File: src/rtl/alu_sched_pkg.sv
// Shared types and constants for the two-requester ALU scheduler.
// State encoding, default widths and the ALU select codes used by requesters.
package alu_sched_pkg;

  localparam int unsigned DEF_WIDTH = 8;
  localparam int unsigned DEF_SEL_W = 4;

  localparam logic [3:0] ALU_ADD = 4'h0;
  localparam logic [3:0] ALU_SUB = 4'h1;

  typedef enum logic [1:0] {
    StIdle = 2'd0,
    StExec = 2'd1,
    StResp = 2'd2
  } state_e;

  function automatic logic [1:0] idx_to_onehot(input logic idx);
    return idx ? 2'b10 : 2'b01;
  endfunction

endpackage

File: src/rtl/rr_arb2.sv
// Combinational two-way round-robin arbiter.
// On contention the requester that did not win last time is granted.
module rr_arb2
  import alu_sched_pkg::*;
(
  input  logic [1:0] i_req_valid,
  input  logic       i_last_grant,
  output logic [1:0] o_grant,
  output logic       o_grant_idx
);

  always_comb begin
    o_grant_idx = 1'b0;
    unique case (i_req_valid)
      2'b11:   o_grant_idx = ~i_last_grant;
      2'b10:   o_grant_idx = 1'b1;
      default: o_grant_idx = 1'b0;
    endcase
    o_grant = (|i_req_valid) ? idx_to_onehot(o_grant_idx) : 2'b00;
  end

endmodule

File: src/rtl/alu_op_scheduler.sv
// Shares one external combinational ALU between two valid/ready requesters.
// Registered ALU operands, one execute cycle, then a held per-owner response.
module alu_op_scheduler
  import alu_sched_pkg::*;
#(
  parameter int unsigned WIDTH = DEF_WIDTH,
  parameter int unsigned SEL_W = DEF_SEL_W,
  parameter int unsigned CNT_W = 16
) (
  input  logic                 clk,
  input  logic                 rst_n,
  input  logic [1:0]           i_req_valid,
  output logic [1:0]           o_req_ready,
  input  logic [2*WIDTH-1:0]   i_req_a,
  input  logic [2*WIDTH-1:0]   i_req_b,
  input  logic [2*SEL_W-1:0]   i_req_sel,
  output logic [1:0]           o_rsp_valid,
  input  logic [1:0]           i_rsp_ready,
  output logic [WIDTH-1:0]     o_rsp_data,
  output logic                 o_rsp_carry,
  output logic [WIDTH-1:0]     o_alu_a,
  output logic [WIDTH-1:0]     o_alu_b,
  output logic [SEL_W-1:0]     o_alu_sel,
  input  logic [WIDTH-1:0]     i_alu_out,
  input  logic                 i_alu_carry,
  output logic                 o_busy,
  output logic [CNT_W-1:0]     o_done_count
);

  state_e             r_state, w_state_d;
  logic               r_owner;
  logic               r_last_grant;
  logic [WIDTH-1:0]   r_alu_a, r_alu_b, r_rsp_data;
  logic [SEL_W-1:0]   r_alu_sel;
  logic               r_rsp_carry;
  logic [CNT_W-1:0]   r_done_count;

  logic [1:0]         w_grant;
  logic               w_grant_idx;
  logic               w_req_hs;
  logic               w_rsp_hs;

  rr_arb2 u_arb (
    .i_req_valid  (i_req_valid),
    .i_last_grant (r_last_grant),
    .o_grant      (w_grant),
    .o_grant_idx  (w_grant_idx)
  );

  assign w_req_hs = (r_state == StIdle) && (|i_req_valid);
  assign w_rsp_hs = (r_state == StResp) && i_rsp_ready[r_owner];

  always_ff @(posedge clk or negedge rst_n) begin
    if (!rst_n) begin
      r_state <= StIdle;
    end else begin
      r_state <= w_state_d;
    end
  end

  always_comb begin
    w_state_d = r_state;
    unique case (r_state)
      StIdle:  if (|i_req_valid) w_state_d = StExec;
      StExec:  w_state_d = StResp;
      StResp:  if (i_rsp_ready[r_owner]) w_state_d = StIdle;
      default: w_state_d = StIdle;
    endcase
  end

  always_comb begin
    o_req_ready = (r_state == StIdle) ? w_grant : 2'b00;
    o_rsp_valid = (r_state == StResp) ? idx_to_onehot(r_owner) : 2'b00;
    o_busy      = (r_state != StIdle);
  end

  // Operands hold their last value while idle so the ALU inputs stay quiet.
  always_ff @(posedge clk or negedge rst_n) begin
    if (!rst_n) begin
      r_alu_a      <= '0;
      r_alu_b      <= '0;
      r_alu_sel    <= '0;
      r_owner      <= 1'b0;
      r_last_grant <= 1'b1;
    end else if (w_req_hs) begin
      r_alu_a      <= w_grant_idx ? i_req_a[WIDTH +: WIDTH] : i_req_a[0 +: WIDTH];
      r_alu_b      <= w_grant_idx ? i_req_b[WIDTH +: WIDTH] : i_req_b[0 +: WIDTH];
      r_alu_sel    <= w_grant_idx ? i_req_sel[SEL_W +: SEL_W] : i_req_sel[0 +: SEL_W];
      r_owner      <= w_grant_idx;
      r_last_grant <= w_grant_idx;
    end
  end

  always_ff @(posedge clk or negedge rst_n) begin
    if (!rst_n) begin
      r_rsp_data  <= '0;
      r_rsp_carry <= 1'b0;
    end else if (r_state == StExec) begin
      r_rsp_data  <= i_alu_out;
      r_rsp_carry <= i_alu_carry;
    end
  end

  always_ff @(posedge clk or negedge rst_n) begin
    if (!rst_n) begin
      r_done_count <= '0;
    end else if (w_rsp_hs) begin
      r_done_count <= r_done_count + 1'b1;
    end
  end

  assign o_alu_a      = r_alu_a;
  assign o_alu_b      = r_alu_b;
  assign o_alu_sel    = r_alu_sel;
  assign o_rsp_data   = r_rsp_data;
  assign o_rsp_carry  = r_rsp_carry;
  assign o_done_count = r_done_count;

endmodule

File: config.mk
export PLATFORM = ihp-sg13g2
export DESIGN_NAME = alu_op_scheduler
export DESIGN_NICKNAME = d
export VERILOG_FILES = /design/src/rtl/alu_sched_pkg.sv /design/src/rtl/rr_arb2.sv /design/src/rtl/alu_op_scheduler.sv
export SDC_FILE = /design/constraint.sdc
export NUM_CORES = 1
export LEC_CHECK = 0
export BUFFER_PORTS_ARGS = -buffer_cell sg13g2_buf_2
export CAP_MARGIN = 30
export CORE_MARGIN = 17
export CORE_UTILIZATION = 45
export CTS_CLUSTER_DIAMETER = 100
export DETAILED_ROUTE_END_ITERATION = 10
export PLACE_DENSITY = 0.82
export SYNTH_ARGS = -nofsm -noshare
export SYNTH_HDL_FRONTEND = slang
export SYNTH_HIERARCHICAL = 1
export SYNTH_SLANG_ARGS = --single-unit
export TNS_END_PERCENT = 100
File: constraint.sdc
create_clock -name clk -period 1.15 [get_ports clk]
set_input_delay 0.23 -clock clk [delete_from_list [all_inputs] [get_ports clk]]
set_output_delay 0.23 -clock clk [all_outputs]
set_load 0.02 [all_outputs]
==> results of run 1 <==
-- power by group through the flow --
stage / clock, uW / sequential, uW / combinational, uW
floorplan: 0 / 3730 / 860
global placement: 0 / 3430 / 1900
detailed placement: 0 / 3430 / 1950
CTS: 711 / 3410 / 1950
global route: 781 / 3470 / 2120
finish: 692 / 3410 / 1940
-- registers in the layout, indices dropped and copies added, names as in the netlist --
register / cells
o_done_count: 16
o_alu_a: 8
o_rsp_data: 8
o_alu_b: 8
r_last_grant: 1
r_state: 2
o_rsp_carry: 1
r_owner: 1
o_alu_sel: 4
-- path summary, 6_finish.rpt --
path	startpoint	end	slack, ps	cells after the start
worst max-delay path	r_last_grant	o_req_ready[1]	70	5
worst min-delay path	i_alu_out[0]	o_rsp_data[0]	190	2
worst max register to register	r_state[1]	o_done_count[11]	90	5
worst min register to register	o_done_count[15]	o_done_count[15]	280	1
max in group asynchronous	rst_n	o_done_count[12]	630	2
min in group asynchronous	rst_n	r_state[1]	230	1
-- Yosys cell counts, drive strengths merged --
| cell | number |
|---|---|
| nand2b | 1 |
| nand4 | 6 |
| mux2 | 11 |
| buf | 14 |
| a21o | 1 |
| inv | 4 |
| xnor2 | 14 |
| nand3 | 4 |
| nor2 | 24 |
| a21oi | 42 |
| and4 | 2 |
| dfrbpq | 49 |
| and3 | 4 |
| and2 | 7 |
| nand2 | 4 |
| xor2 | 2 |
| nor2b | 23 |
-- worst max-delay path, cell delays in order, from the launching register on --
cell,delay (ps)
dfrbpq_1,200
inv_1,50
a21oi_1,90
buf_2,100
and2_1,80
buf_2,100
-- layout by cell type, fill, tap and decap left out, drive strengths merged --
master,instances
a21o,1
a21oi,42
and2,7
and3,4
and4,2
buf,149
dfrbpq,49
inv,11
mux2,11
nand2,4
nand2b,1
nand3,4
nand4,6
nor2,24
nor2b,23
xnor2,14
xor2,2
-- cell families after synthesis --
| kind of cell | Yosys count |
|---|---|
| buf+inv | 18 |
| compound gates | 43 |
| xor+xnor | 16 |
| mux | 11 |
| flops | 49 |
| simple gates | 75 |
-- final cells by class --
type,count,area share (%)
multi-input cells,145,28.0
clock buffers,9,2.43
flip-flops and latches,49,44.6
clock inverters,7,0.708
repair buffers,140,23.8
inverters,4,0.405
-- timing repair --
item,CTS,global route
setup buffers,0,1
gates resized for setup,0,3
setup endpoints to repair,0,5
-- layer usage --
| layer | up-vias | part of all wire, % |
|---|---|---|
| Metal4 | 0 | 0.35 |
| Metal5 | - | 0 |
| Metal3 | 4 | 44 |
| Metal1 | 1032 | - |
| Metal2 | 822 | 56 |
-- stage by stage --
step                      TNS, ps  std cells  worst slack [ps]  area (um2)
after floorplan                 0        212               157        4100
after global placement          0        337               111        5190
after detailed placement        0        337              93.5        5190
after CTS                       0        353              44.5        5360
after global routing       -0.190        354            -0.190        5380
final                           0        354              73.6        5380
==> results.md, run 1 <==
- Initial Util: a little under half
- Yosys Warn Count: 4
- NumNets Final: slightly above 400
- Metal2 Wirelength: 4750 um
- Hold_ws: 188 ps
- Final GP Congestion: 0.546
- TritonCTS Buffers: 9
- Antenna cells: 0
- Worst-path clk slew: 50 ps
- Sequential share of power: 56.4%
- GR Util Metal2: 18.1%
- Startpoint Class: flop
- Min-delay worst type: input pin to flop
- Required @ worst endpoint: between 900 and 1000 ps
- Drt wl/cell: 24.2 um
- Clock Root Buffer: buf_4
- Pwr dens: 1120 nW/um2
- Metal4 usage: 0%
- Die ar.: approximately 17000 um2
- Avg Inst Size Synth: 19.3 um2
- Switching Fraction: 27.6%
- Initial antenna violation count: 0
- Largest family of logic cells by synthesized area: simple AND/OR/NAND/NOR gates
- Status: complete, no violations
- Core area: between 8000 and 9000 um2
- First-pass GRT wire length: 12800 um
- Metal3 Use GR: a little over a tenth
- Crit end category: output port
- Worst skew pair latency: 230 ps
- Drt total wl: 8560 um
- H-tree Lvls: 3
- Cts hold-fix bufs: 0
- Post-synthesis xor/xnor area fraction: 5.67%
- Detail Route Metal3 WL: 3780 um
- Post-synthesis sequential area ratio: 58.6%
- Gr usage total: under 10%
- CP arrival: 850 ps
- Detail Route Antenna Nets: 0
- Minimum clock period: 1080 ps
- Height of the die: 129 um
- Filler Cells Inserted: 451
- Internal Pwr Total: ~4400 uW
- Pin count of the biggest net entering global routing: 9
- Area of the multi-input gates: 1510 um2
- Mapped Area: 4100 um2
- Worst vdd ir: 8.23 mV
- Final core occ: 62.4%
- Leak: approximately 0.24 uW
- Slew Viols, Final: 0
- Drt via density: between 5 and 6
- Simple-Gate Fraction of Synth Area: 16.3%
- Die W: 129 um
- Area share of the largest cell type after synthesis: 58.6%
- Setup Skew: just over 7 ps
- Clk sinks: 49
- F_max: 0.929 GHz
- Yosys reg bits: 49
- Slew headroom: 91.2%
- Port Buf Inserts: 104
- CTS tree: done
- Seq. cell area: 2400 um2
- Comb power frac: 32.1%
- P&R area growth vs syn: 31.3%
- Area contributors post-synth: dfrbpq_1, a21oi_1, xnor2_1
- Net switching power: between 1500 and 2000 uW
- Layout cell share with drive strength beyond 1: 37.0%
- Detailed Route Iter0 Violations: 86
- Final setup fails: 0
- Maximum clock insertion buffer count: 2
- Period Utilization, post-route: 93.6%
- Max-cap viol count: 0
- Drt first pass iters: 4
- Endpoints failing hold: 0
- Clk pwr share: a little under an eighth
- Area leader, netlist: dfrbpq_1
- HPWL Detailed: 6940 um
- Critical path class: flop to output port
- Max-fanout violation count: 0
- Ports: 105
- Row cnt: 24
- Netlist cell types: 23
- Crit-path max FO: 3
- Post-synthesis mux area share: roughly 5.0%
- Vias in the first global route: ~2000
- Total power draw: 6040 uW
- Least-Margin Pin Slew: between 200 and 250 ps
- DRC: 0
- Layer carrying the most global-route usage: Metal2
- Tapcell Cnt: 0
- Synth Instances: 212
- Grt total ovfl: 0
- Metal4 routed WL: 30 um
- Vias: 1858
- Complex-gate fraction of the synthesized area: 9.61%
- Net Count, Synth: about 270
Note: power is estimated with default switching activity, not from simulation.
==> inputs of run 2 (changes only) <==
--- a/config.mk
+++ b/config.mk
@@ -5,6 +5,7 @@
 export SDC_FILE = /design/constraint.sdc
 export NUM_CORES = 1
 export LEC_CHECK = 0
+export ABC_AREA = 1
 export BUFFER_PORTS_ARGS = -buffer_cell sg13g2_buf_2
 export CAP_MARGIN = 30
 export CORE_MARGIN = 17
@@ -14,6 +15,5 @@
 export PLACE_DENSITY = 0.82
 export SYNTH_ARGS = -nofsm -noshare
 export SYNTH_HDL_FRONTEND = slang
-export SYNTH_HIERARCHICAL = 1
 export SYNTH_SLANG_ARGS = --single-unit
 export TNS_END_PERCENT = 100
==> results.md, run 2 <==
- Status: finished, violations left
- Failing checks: negative setup slack
- Row cnt: 24
- Core area: 8490 um2
- DRC: 0
- Top post-synthesis cells by count: dfrbpq_1, inv_1, nand2_1
- Detailed Route Iter0 Violations: 115
- Pin count of the biggest net entering global routing: 9
- Hold_ws: 171 ps
- CP startpoint: r_owner
- F_max: 0.840 GHz
- Endpoints failing hold: 0
- NumNets Final: 439
- Period Utilization, post-route: 103%
- Reg2Reg Launch Point: r_owner
- Maximum clock insertion buffer count: 2
- CTS tree: done
- Clk sinks: 49
- Antenna cells: 0
- Leak: 0.223 uW
- H-tree Lvls: 3
- Commonest non-fill, non-tap cell in the layout: buf_2
- Startpoint Class: flop
- Drt total wl: just under 9000 um
- Complex-gate fraction of the synthesized area: 11.1%
- Synth Instances: ~220
- Ports: ~110
- Top-count cell post-synth: dfrbpq_1
- Pwr dens: 1120 nW/um2
- Worst vdd ir: between 7 and 8 mV
- Vias: 2014
- Max-cap viol count: 0
- Initial Util: 47.0%
- Die ar.: 16400 um2
- Minimum clock period: about 1200 ps
- Clock Root Buffer: buf_4
- Post-synthesis mux area share: slightly above 4%
- Mapped Area: about 4000 um2
- Placed cell count: between 300 and 400
- Yosys Warn Count: 1
- Final GP Congestion: 0.560
- Required @ worst endpoint: ~1200 ps
- Yosys reg bits: 49
- Drt via density: between 5 and 6
- Net Count, Synth: between 200 and 300
- CP arrival: 1280 ps
- Worst-path clk slew: 50 ps
- Slew Viols, Final: 0
- Slew headroom: around 91%
- Detail Route Antenna Nets: 0
- Setup slack after layout: -40.2 ps
- Non-Filler Instances: 389
- Layout cell share with drive strength beyond 1: 37.5%
- Largest family of logic cells by synthesized area: simple AND/OR/NAND/NOR gates
- Critical path class: flop to flop
- P&R area growth vs syn: 38.6%
- Gr usage total: 7.49%
- Grt total ovfl: 0
- Crit-path max FO: 3
- Vias in the first global route: 2145
- Hold Startpoint: i_req_a[12]
- Cts hold-fix bufs: 0
- Tapcell Cnt: 0
- TritonCTS Buffers: 9
- Setup Skew: ~3.4 ps
- Area leader, netlist: dfrbpq_1
- Max-fanout violation count: 0
- Netlist cell types: 21
- Final setup fails: 3
- Post-synthesis xor/xnor area fraction: under 10%
- Simple-Gate Fraction of Synth Area: 14.0%
- Die W: 128 um
- Largest register FFs: 16
- Most frequent cells in the layout: buf_2, buf_1, dfrbpq_1
- Filler Cells Inserted: 419
- Port Buf Inserts: 104
- Least-Margin Pin Slew: 216 ps
- Height of the die: 128 um
- Area share of the largest cell type after synthesis: 60.1%
- Drt first pass iters: 4
- Main synth FF type: dfrbpq_1
- Min-delay worst type: input pin to flop
- Crit end category: flop
- First-pass GRT wire length: about 14000 um
- HPWL Detailed: a little over 7000 um
- Post-synthesis sequential area ratio: around 60%
- Initial antenna violation count: 0
- Area contributors post-synth: dfrbpq_1, nand2_1, a22oi_1
- Drt wl/cell: 22.9 um
- Avg Inst Size Synth: 17.9 um2
- Worst skew pair latency: 230 ps
- RSZ-0062 raised after global routing: yes
-- run 2: what timing repair did --
item | CTS | global route
setup endpoints to repair | 4 | 10
gates resized for setup | 8 | 15
setup buffers | 4 | 8
pin swaps | 3 | 9
-- run 2: cells by family after synthesis --
logic type      after synthesis
compound gates               44
xor+xnor                     12
simple gates                 66
mux                           9
buf+inv                      43
flops                        49
-- run 2: area by class of cell --
type / instances / area [um2] / share of cell area (%)
sequential: 49 / 2410 / 43.5
inverter: 34 / 196 / 3.54
timing repair buffer: 159 / 1370 / 24.8
clock inverter: 7 / 38.1 / 0.688
multi-input combinational: 131 / 1390 / 25.1
clock buffer: 9 / 131 / 2.36
-- run 2: metrics by stage --
step | setup TNS (ps) | utilization (%) | total power [uW] | instance area (um2) | setup slack (ps)
finish | -51.1 | 65.2 | 6200 | 5540 | -40.2
global route | -502 | 65.2 | 6540 | 5540 | -111
CTS | 0 | 64.0 | 6170 | 5440 | 0.238
detailed placement | -217 | 61.4 | 5470 | 5210 | -87.8
global placement | -55.9 | 61.4 | 5400 | 5210 | -31.9
floorplan | 0 | - | 4560 | 4000 | 19.5
-- run 2: layer usage --
layer / global-route usage, % / wire [um] / share of wire, %
Metal4: 0 / 141 / 1.6
Metal2: 18.8 / 4760 / 53
Metal3: 11.9 / 4000 / 45
Metal5: 0 / 0 / 0
-- run 2: power by group --
group          total (uW)  internal (uW)  switching (uW)
sequential           3440           3200             238
combinational        2080            923            1160
clock                 680            307             374
-- run 2: worst paths after layout --
check / end / slack, ps / depth (start not counted)
hold reg to reg: o_done_count[9] / 300 / 1
hold / removal: o_alu_a[4] / 170 / 3
max in group asynchronous: o_rsp_data[0] / 540 / 3
min in group asynchronous: o_done_count[13] / 230 / 1
setup / recovery: o_done_count[11] / -40 / 9
setup reg to reg: o_done_count[11] / -40 / 9
-- run 2: critical path, stage by stage, from the launching register on --
cell and delay, ps:
dfrbpq_2 210, nand2_1 90, buf_1 100, nand2_2 40
nand2b_2 50, nor2_2 70, nand4_1 140, nor3_2 130
buf_1 110, xor2_1 110
==> inputs of run 3 (changes only) <==
--- a/config.mk
+++ b/config.mk
@@ -8,6 +8,7 @@
 export ABC_AREA = 1
 export BUFFER_PORTS_ARGS = -buffer_cell sg13g2_buf_2
 export CAP_MARGIN = 30
+export CORE_ASPECT_RATIO = 2
 export CORE_MARGIN = 17
 export CORE_UTILIZATION = 45
 export CTS_CLUSTER_DIAMETER = 100
==> results.md, run 3 (same netlist as run 2, synthesis figures left out) <==
- Maximum clock insertion buffer count: 2
- Detail Route Antenna Nets: 0
- CP max-delay cell: dfrbpq_1
- Layout cell share with drive strength beyond 1: 35.8%
- RSZ-0062 raised after global routing: yes
- Setup slack after layout: -104 ps
- Max-fanout violation count: 0
- Detailed Route Iter0 Violations: 72
- CTS tree: done
- Failing checks: negative setup slack
- Largest register FFs: 16
- Initial Util: between 40% and 50%
- Height of the die: 167 um
- Worst skew pair latency: around 230 ps
- Drt wl/cell: 25.1 um
- Clk pwr share: between 10% and 20%
- Pwr dens: 1130 nW/um2
- Clk sinks: 49
- Grt total ovfl: 0
- Max incr delay on CP: 190 ps
- Period Utilization, post-route: 109%
- DRC: 0
- Least-Margin Pin Slew: 230 ps
- Most frequent cells in the layout: buf_2, dfrbpq_1, buf_1
- Leak: approximately 0.22 uW
- Net switching power: 1790 uW
- Critical-path cell list: nand2b_2 -> a21oi_2 -> nand3_1 -> nor3_2 -> nand4_1 -> nor3_2 -> buf_1 -> a21oi_2
- Critical path class: flop to flop
- Antenna cells: 0
- F_max: 0.797 GHz
- Worst vdd ir: between 10 and 15 mV
- Pin count of the biggest net entering global routing: 9
- Status: finished, violations left
- CP arrival: 1370 ps
- Setup Skew: 6.03 ps
- Comb power frac: about 34%
- NumNets Final: 436
- Switching Fraction: approximately 29%
- Drt via density: 5.28
- Vias: 2038
- Reg2Reg Launch Point: r_state[0]
- Endpoints failing hold: 0
- Tapcell Cnt: 0
- Buf/Inv on CP: 1
- Drt first pass iters: 4
- Hold Startpoint: i_req_b[8]
- Required @ worst endpoint: ~1300 ps
- Vias in the first global route: just over 2000
- TritonCTS Buffers: 9
- Crit-path max FO: 3
- Worst-path clk slew: 50 ps
- Minimum clock period: 1250 ps
- Final GP Congestion: 0.548
- Initial antenna violation count: 0
- Startpoint Class: flop
- HPWL Detailed: ~7800 um
- Max-cap viol count: 0
- Die ar.: between 15000 and 20000 um2
- Die W: 101 um
- H-tree Lvls: 3
- Pre-CTS WS: -111 ps
- Cts hold-fix bufs: 0
- Gr usage total: approximately 8.0%
- Final setup fails: 5
- Slew headroom: 90.8%
- Critical path's top delay family: simple AND/OR/NAND/NOR gates
- Hold_ws: 166 ps
- Min-delay worst type: input pin to flop
- Clock Root Buffer: buf_4
- Internal Pwr Total: 4420 uW
- P&R area growth vs syn: 37.8%
- Slew Viols, Final: 0
- First-pass GRT wire length: 14100 um
- Port Buf Inserts: 104
- Drt total wl: 9690 um
- Sequential share of power: 54.8%
- Crit end category: flop
- Row cnt: 34
- CP startpoint: r_state[0]
- Commonest non-fill, non-tap cell in the layout: buf_2
- Core area: 8510 um2
- Ports: 105
==> run 3: worst paths after layout <==
path | end | slack, ps | depth (start not counted)
hold / removal | o_alu_b[0] | 170 | 3
min in group asynchronous | o_alu_b[6] | 240 | 1
max in group asynchronous | o_alu_a[1] | 610 | 2
setup reg to reg | o_done_count[14] | -100 | 8
hold reg to reg | o_alu_b[3] | 300 | 2
setup / recovery | o_done_count[14] | -100 | 8
==> run 3: cell type report <==
class                   instances  area (um2)
clock inverters                 7        38.1
inverters                      34         189
multi-input cells             131        1380
clock buffers                   9         131
flip-flops and latches         49        2400
repair buffers                156        1360
fillers                       457        3010
==> run 3: through the flow <==
| stage | instances | instance area, um2 | setup TNS (ps) | utilization (%) | power [uW] |
|---|---|---|---|---|---|
| after floorplan | 223 | 4000 | 0 | - | 4560 |
| after global placement | 358 | 5200 | -33.9 | 61.1 | 5420 |
| after detailed placement | 358 | 5200 | -221 | 61.1 | 5500 |
| after CTS | 387 | 5490 | -88.4 | 64.5 | 6230 |
| after global routing | 386 | 5500 | -978 | 64.6 | 6550 |
| final | 386 | 5500 | -362 | 64.6 | 6210 |
==> run 3: tightest hold or removal path, stage by stage <==
cell and delay, ps:
buf_2 60, nand2_1 30, a22oi_1 50
==> run 3: per-layer routing <==
metal	global-route usage [%]	up-vias	share of wire, %	routed length [um]
Metal1	-	1097	-	-
Metal3	9.26	34	35	3340
Metal2	23.6	907	63	6060
Metal4	0.357	0	2.9	283
Metal5	0	-	0	0
==> run 3: what timing repair did <==
| item | CTS | global route |
|---|---|---|
| cloned | 0 | 0 |
| gates resized for setup | 8 | 4 |
| pin swaps | 6 | 4 |
| setup buffers | 13 | 5 |
| endpoints found under the setup margin | 4 | 14 |
==> run 3: power groups by stage <==
stage	Clock (uW)	Sequential, uW	Combinational [uW]
global placement	0	3420	2010
global route	774	3450	2320
detailed placement	0	3430	2070
CTS	705	3410	2110
finish	683	3410	2130
floorplan	0	3750	811
